--- config.mk ---
export PLATFORM = asap7
export DESIGN_NAME = param_counter
export DESIGN_NICKNAME = d
export VERILOG_FILES = /design/src/rtl/param_counter_pkg.sv /design/src/rtl/param_counter_next.sv /design/src/rtl/param_counter.sv
export SDC_FILE = /design/constraint.sdc
export NUM_CORES = 1
export LEC_CHECK = 0
export BUFFER_PORTS_ARGS = -buffer_cell BUFx3_ASAP7_75t_R
export CAP_MARGIN = 10
export CORE_MARGIN = 1
export CORE_UTILIZATION = 42
export CORNER = BC
export DETAILED_ROUTE_END_ITERATION = 7
export GPL_TIMING_DRIVEN = 0
export HOLD_SLACK_MARGIN = 8.0
export PLACE_DENSITY = 0.63
export SYNTH_ARGS = -nofsm -noshare
export SYNTH_HDL_FRONTEND = slang
export SYNTH_SLANG_ARGS = --single-unit
--- constraint.sdc ---
# times in ps, capacitances in fF
create_clock -name _m_clk -period 750 [get_ports _m_clk]
set_input_delay 112.5 -clock _m_clk [delete_from_list [all_inputs] [get_ports _m_clk]]
set_output_delay 112.5 -clock _m_clk [all_outputs]
set_load 1 [all_outputs]
--- src/rtl/param_counter_pkg.sv ---
// Shared constants for the parameterised up/down counter.
// Mode and direction encodings are used by both the step logic and the top.
package param_counter_pkg;

    localparam logic MODE_WRAP     = 1'b0;
    localparam logic MODE_SATURATE = 1'b1;

    localparam logic DIR_DOWN = 1'b0;
    localparam logic DIR_UP   = 1'b1;

endpackage

--- src/rtl/param_counter_next.sv ---
// Combinational step logic: next count and boundary flag for one enabled step,
// assuming the current count is already within 0..max.
module param_counter_next
    import param_counter_pkg::*;
#(
    parameter int WIDTH = 8
) (
    input  logic [WIDTH-1:0] count,
    input  logic [WIDTH-1:0] max,
    input  logic [WIDTH-1:0] step,
    input  logic             up,
    input  logic             mode,
    output logic [WIDTH-1:0] next_count,
    output logic             wrap
);

    logic [WIDTH:0] count_x;
    logic [WIDTH:0] max_x;
    logic [WIDTH:0] step_x;
    logic [WIDTH:0] limit;
    logic [WIDTH:0] step_eff;
    logic [WIDTH:0] sum;
    logic [WIDTH:0] result;

    // One extra bit keeps max+1 and count+step from overflowing at full range.
    always_comb begin
        count_x  = {1'b0, count};
        max_x    = {1'b0, max};
        step_x   = {1'b0, step};
        limit    = max_x + {{WIDTH{1'b0}}, 1'b1};
        step_eff = (step_x < limit) ? step_x : limit;
        sum      = count_x + step_eff;
        result   = count_x;
        wrap     = 1'b0;

        if (step_eff == '0) begin
            result = count_x;
        end else if (up == DIR_UP) begin
            if (sum <= max_x) begin
                result = sum;
            end else begin
                wrap   = 1'b1;
                result = (mode == MODE_WRAP) ? (sum - limit) : max_x;
            end
        end else begin
            if (count_x >= step_eff) begin
                result = count_x - step_eff;
            end else begin
                wrap   = 1'b1;
                result = (mode == MODE_WRAP) ? (count_x + limit - step_eff) : '0;
            end
        end

        next_count = WIDTH'(result);
    end

endmodule

--- src/rtl/param_counter.sv ---
// Registered up/down counter with runtime limit, step, wrap/saturate mode
// and synchronous load; the step arithmetic lives in param_counter_next.
module param_counter
    import param_counter_pkg::*;
#(
    parameter int WIDTH       = 8,
    parameter int RESET_VALUE = 0
) (
    input  logic             _m_clk,
    input  logic             _m_rst,
    input  logic             _m_en,
    input  logic             _m_up,
    input  logic             _m_mode,
    input  logic [WIDTH-1:0] _m_max,
    input  logic [WIDTH-1:0] _m_step,
    input  logic             _m_load,
    input  logic [WIDTH-1:0] _m_load_value,
    output logic [WIDTH-1:0] __output,
    output logic             __output_wrap
);

    logic [WIDTH-1:0] count_q;
    logic [WIDTH-1:0] count_d;
    logic             wrap_q;
    logic             wrap_d;
    logic [WIDTH-1:0] step_count;
    logic             step_wrap;

    param_counter_next #(
        .WIDTH(WIDTH)
    ) u_next (
        .count      (count_q),
        .max        (_m_max),
        .step       (_m_step),
        .up         (_m_up),
        .mode       (_m_mode),
        .next_count (step_count),
        .wrap       (step_wrap)
    );

    // Load beats out-of-range recovery, which beats a normal step; idle clears the flag.
    always_comb begin
        count_d = count_q;
        wrap_d  = 1'b0;
        if (_m_load) begin
            count_d = (_m_load_value > _m_max) ? _m_max : _m_load_value;
        end else if (_m_en && (count_q > _m_max)) begin
            wrap_d  = 1'b1;
            count_d = ((_m_up == DIR_UP) && (_m_mode == MODE_WRAP)) ? '0 : _m_max;
        end else if (_m_en) begin
            count_d = step_count;
            wrap_d  = step_wrap;
        end
    end

    always_ff @(posedge _m_clk or posedge _m_rst) begin
        if (_m_rst) begin
            count_q <= WIDTH'(RESET_VALUE);
            wrap_q  <= 1'b0;
        end else begin
            count_q <= count_d;
            wrap_q  <= wrap_d;
        end
    end

    assign __output      = count_q;
    assign __output_wrap = wrap_q;

endmodule

# [Word level (Yosys, flattened, before mapping)]
# Index checks and enable logic that the tools add are counted.
[totals] out_inout_bits=9 elab_cells=39 ff_bits=9
[op_classes] addsub=6 bitwise_logic=1 magnitude_cmp=5 n_eq_ne=1 n_mux=19 reduce_logical=5
[op_table] cell="$mux 8" n=11
[op_table] cell="$sub 8x8->8" n=3
[op_table] cell="$gt 8x8->1" n=2
[op_table] cell="$add 8x1->9 const B" n=1
[op_table] cell="$add 8x9->9" n=1
[op_table] cell="$ge 8x9->1" n=1
[op_table] cell="$le 9x8->1" n=1
[op_table] cell="$logic_not 9->1" n=1
[op_table] cell="$lt 8x9->1" n=1
[op_table] cell="$mux 9" n=1
[op_table] cell="$add 8x8->8" n=1
[op_table] cell="$mux 1" n=7
[op_table] cell="$ne 3x3->1 const B" n=1
[op_table] cell="$reduce_bool 3->1" n=1
[op_table] cell="$logic_and 1x1->1" n=2
[op_table] cell="$reduce_and 2->1" n=1
[op_table] cell="$not 1->1" n=1

# [Logic depth before layout (Yosys ltp)]
[logic_depth] ltp_word=12 mapped_depth=28

# [Cells and area by module]
# Synthesis repeated with hierarchy kept, for this count alone.
[unflattened] hier_cells=483 hier_area_um2=55.462
[by_module_without_submodules] module="param_counter_next" cells_each=345 area_each_um2=39.133 instances=1
[by_module_without_submodules] module="param_counter" cells_each=138 area_each_um2=16.330 instances=1

# [Worst setup path after synthesis]
# No wires, ideal clock.
[synth_timing] path_kind="input to register" start="input _m_max[2]" end="register count_q[7], in the netlist __output[7]" arrival_ps=658.8 required_ps=735.4 slack_ps=76.5 stages=22 cell_sequence="BUFx6f > AND5x2 > XNOR2x2 > XNOR2x1 > AO221x2 > OAI21x1 > BUFx3 > AO21x1 > BUFx2 > FAx1 > MAJx2 > FAx1 > FAx1 > FAx1 > AND2x2 > OA211x2 > OR2x2 > OA31x2 > XNOR2x2 > AOI221x1 > OA21x2 > OA21x2"
[synth_via] elab_chain_cells=12
[synth_lines] item="start: declaration" line="param_counter.sv:14" text="input logic [WIDTH-1:0] _m_max,"
[synth_lines] item="$add 8x1->9" line="param_counter_next.sv:30" text="limit = max_x + {{WIDTH{1'b0}}, 1'b1};"
[synth_lines] item="$lt 8x9->1" line="param_counter_next.sv:31" text="step_eff = (step_x < limit) ? step_x : limit;"
[synth_lines] item="$mux 9" line="param_counter_next.sv:31"
[synth_lines] item="$add 8x9->9" line="param_counter_next.sv:32" text="sum = count_x + step_eff;"
[synth_lines] item="$sub 8x8->8" line="param_counter_next.sv:43" text="result = (mode == MODE_WRAP) ? (sum - limit) : max_x;"
[synth_lines] item="$mux 8" line="param_counter_next.sv:43"
[synth_lines] item="$mux 8" line="param_counter_next.sv:39" text="if (sum <= max_x) begin"
[synth_lines] item="$mux 8" line="param_counter_next.sv:38" text="end else if (up == DIR_UP) begin"
[synth_lines] item="$mux 8" line="param_counter_next.sv:36" text="if (step_eff == '0) begin"
[synth_lines] item="$mux 8" line="param_counter.sv:50" text="end else if (_m_en) begin"
[synth_lines] item="$mux 8" line="param_counter.sv:47" text="end else if (_m_en && (count_q > _m_max)) begin"
[synth_lines] item="$mux 8" line="param_counter.sv:45" text="if (_m_load) begin"
[synth_lines] item="end signal: assignment" line="param_counter.sv:58" text="count_q <= WIDTH'(RESET_VALUE);"
[synth_lines] item="end signal: assignment" line="param_counter.sv:61" text="count_q <= count_d;"
[synth_lines] item="end: declaration" line="param_counter.sv:22" text="logic [WIDTH-1:0] count_q;"
# Several ways; a longest one is shown, not always the timed one. The select of a mux whose other input is x is not followed.
# A chain may end at the register's enable or synchronous reset.

# [Worst setup path after layout]
# Same ends and word-level chain as after synthesis.

==> metrics <==
Post-synth ARST share=1.000; Total Neg Setup Slack=0 ps; Die W=around 13 um; M4 Use GR=0.01387; Switching Share=0.4646; f_max=~1.4 GHz; share of cells above drive strength 1=0.4770; worst slew pin tran=~110 ps; DP Wirelength=1.139 mm; count of final setup violators=0; clock share of power=0.024; total number of vias=between 4000 and 5000; Critical Path Start Type=input pin; Main synth FF type=DFFASRHQNx1; Worst Path Required=slightly below 800 ps; clk slew on worst S/H paths=~10 ps; Global Route M3 Usage=0.1967; M3 WL post-DR=approximately 700 um; Worst path most repeated cell=FAx1; area leader, netlist=XNOR2x2; synth cell count leaders=55 x INVx1, 36 x XNOR2x2, 30 x AO21x1; # H-tree levels=1; post-synthesis compound-gate area fraction=0.3352; final worst setup slack=56.50 ps; WL per Instance=~2.3 um; Worst R2R Start=__output[0]$_DFFE_PP0P_; CP endpoint=__output[7]$_DFFE_PP0P_; Ant. Diodes=0; final net count=550; Resized Gates After CTS=0; post-synthesis xor/xnor area fraction=0.1355; io pins=39; cell depth of the worst setup path=22; #FFs+latches synth=9; total global routing overflow=0; area delta synth->final=11.07%; CP delay by family, top=adder cells; CTS Buf Count=3; number of failing hold endpoints at the final stage=0; post-synth top area share=0.1080; dpl cell area=~60 um2; GRT M2 Usage=0.2131; Worst Path Max Fanout=10; Initial Utilization=0.4300; clock sinks=9; GRT busiest layer=M2; Comb pwr share=0.912; clk_skew=between 1 and 1.5 ps; Hold Buf Count CTS=0; post-CTS setup buffers=0; CP max stage delay=around 86 ps; R2R cell count=18; Die Y=between 10 and 15 um; unrepaired setup endpoints after global routing=false; slew margin rel.=0.6694; routed wl M4=between 100 and 150 um; Yosys cell types=50; sequential fraction of the synthesis area=0.06381; Initial DRC Count=roughly 140; cell with the most instances after synthesis=INVx1; GRT Util Overall=0.09050; Slew Viols, Final=0; slowest CP cell=FAx1; WP buf/inv=3; min Tclk post-route=about 700 ps; MaxCap Viol Count=0; Avg Inst Size Synth=between 0.1 and 0.15 um2; largest net degree at the start of global routing=11; Syn. warnings=1; crit-path cells=BUFx6f > AND5x2 > XNOR2x2 > XNOR2x1 > AO221x2 > OAI21x1 > BUFx3 > AO21x1 > BUFx2 > FAx1 > MAJx2 > FAx1 > FAx1 > FAx1 > AND2x2 > OA211x2 > OR2x2 > OA31x2 > XNOR2x2 > AOI221x1 > OA21x2 > OA21x2; Finished Cell Area=59.38 um2; Root Buffer=BUFx4; core footprint=between 100 and 150 um2; WS Path Type=input pin to register; PD cells=around 12000 mW/mm2; reg-to-reg slack, setup=234 ps; Mapped Cells=roughly 460; 1st-pass router iterations=4; clock insertion delay at the later pin of the skew report=roughly 35 ps; Tcrit/Tclk final=0.9247; Psw=approximately 0.33 mW; Crit. Startpoint=_m_max[2]; antenna-violating nets left=0; Worst R2R End=__output[7]$_DFFE_PP0P_; CTS tree=done; Die Area=roughly 180 um2; main combinational cell family by area after synthesis=compound AO/OA/AOI/OAI gates; pre-CTS WS=roughly 24 ps; run status=completed; VDD IR max=between 4 and 5 mV; crit path capture type=register; top post-synthesis cells by area=XNOR2x2 11%, FAx1 7.6%, DFFASRHQNx1 6.4%; clk buf depth=2; port bufs=32; M2 wire length=roughly 520 um; worst hold stages=2; DRC=0; post-synthesis adder-cell area fraction=0.1377; Leakage=38.05 nW; worst hold path class=register to register; Power Internal=about 0.38 mW; CP arrival=between 700 and 800 ps; Simple-Gate Fraction of Synth Area=0.2272; sequential fraction of design power=0.064; Post-Synthesis Cell Area=approximately 53 um2; GP Congestion=0.5755; final wirelength=roughly 1.3 mm; first-pass GRT wire length=about 2.1 mm; vias per cell=about 7.4; vias in the first global route=about 4100; Row Count=slightly above 40
## kinds of logic (layout without fill, tap and decap cells)
| logic type | Yosys count | in the layout |
|---|---|---|
| compound gates | 141 | 141 |
| xor+xnor | 45 | 45 |
| fa+ha+maj | 45 | 45 |
| buf+inv | 88 | 124 |
| flops | 9 | 9 |
| other cells | 1 | 9 |
| simple gates | 126 | 126 |
## cell usage in the layout (no fill, tap or decap), types with 8 or more instances in the layout
cell         Yosys  final
XNOR2x2         36     36
OR4x1            9      9
BUFx3            3     35
AO221x1         10     10
OA21x2          21     21
NOR2x1          13     13
OA211x2         19     19
AOI21x1         10     10
NAND2x1         21     21
OAI21x1         11     11
AND2x2          28     28
OR3x1           13     13
DFFASRHQNx1      9      9
AND3x1          12     12
INVx1           55     55
TIEHIx1          1      9
OR2x2            8      8
MAJx2           25     25
OA31x2           9      9
AO21x1          30     30
BUFx2           18     19
FAx1            20     20
AND4x1           9      9
## through the flow
step	hold slack (ps)	std cells	utilization	total power, mW
3_3_place_gp	77.81	577	0.4746	0.6897
5_1_grt	80.87	581	0.4776	0.7410
4_1_cts	77.75	581	0.4776	0.7132
2_1_floorplan	66.48	463	-	0.6239
6_report	80.22	581	0.4776	0.7136
3_5_place_dp	76.52	577	0.4746	0.6953
## worst min path at each step
stage | startpoint | end | slack, ps
2_1_floorplan | __output[0]$_DFFE_PP0P_ | __output[0]$_DFFE_PP0P_ | 66
3_3_place_gp | __output[0]$_DFFE_PP0P_ | __output[0]$_DFFE_PP0P_ | 78
3_5_place_dp | __output[0]$_DFFE_PP0P_ | __output[0]$_DFFE_PP0P_ | 77
4_1_cts | __output[0]$_DFFE_PP0P_ | __output[0]$_DFFE_PP0P_ | 78
5_1_grt | __output[0]$_DFFE_PP0P_ | __output[0]$_DFFE_PP0P_ | 81
6_report | __output[0]$_DFFE_PP0P_ | __output[0]$_DFFE_PP0P_ | 80
## power by group through the flow
stage | sequential, mW | combinational [mW] | clock, mW
global route | 0.0463 | 0.676 | 0.0184
finish | 0.0454 | 0.651 | 0.0173
CTS | 0.0453 | 0.650 | 0.0176
detailed placement | 0.0451 | 0.650 | 0
floorplan | 0.0418 | 0.582 | 0
global placement | 0.0455 | 0.644 | 0
## sequential cells by signal, summed over array words and instances, names as in the netlist
| signal | cells |
|---|---|
| __output | 8 |
| __output_wrap | 1 |
## worst min-delay path: stages, from the launching register on
cell and delay, ps:
DFFASRHQNx1 54, INVx1 18, AO22x2 19
## routing by layer
layer | up-vias | part of all wire
M7 | - | 0
M6 | 0 | 0
M5 | 0 | 0.012
M4 | 17 | 0.076
M3 | 202 | 0.52
M2 | 2435 | 0.39
M1 | 1643 | -
## final cells by class
type	count	area (um2)
Fill cell	737	64.95
Buffer	29	2.683
Tap cell	82	2.391
Clock buffer	4	0.3791
Inverter	59	2.654
Tie cell	9	0.3937
Timing Repair Buffer	32	2.799
Sequential cell	9	3.412
Multi-Input combinational cell	357	44.67
Power figures use the tool's default switching activity.
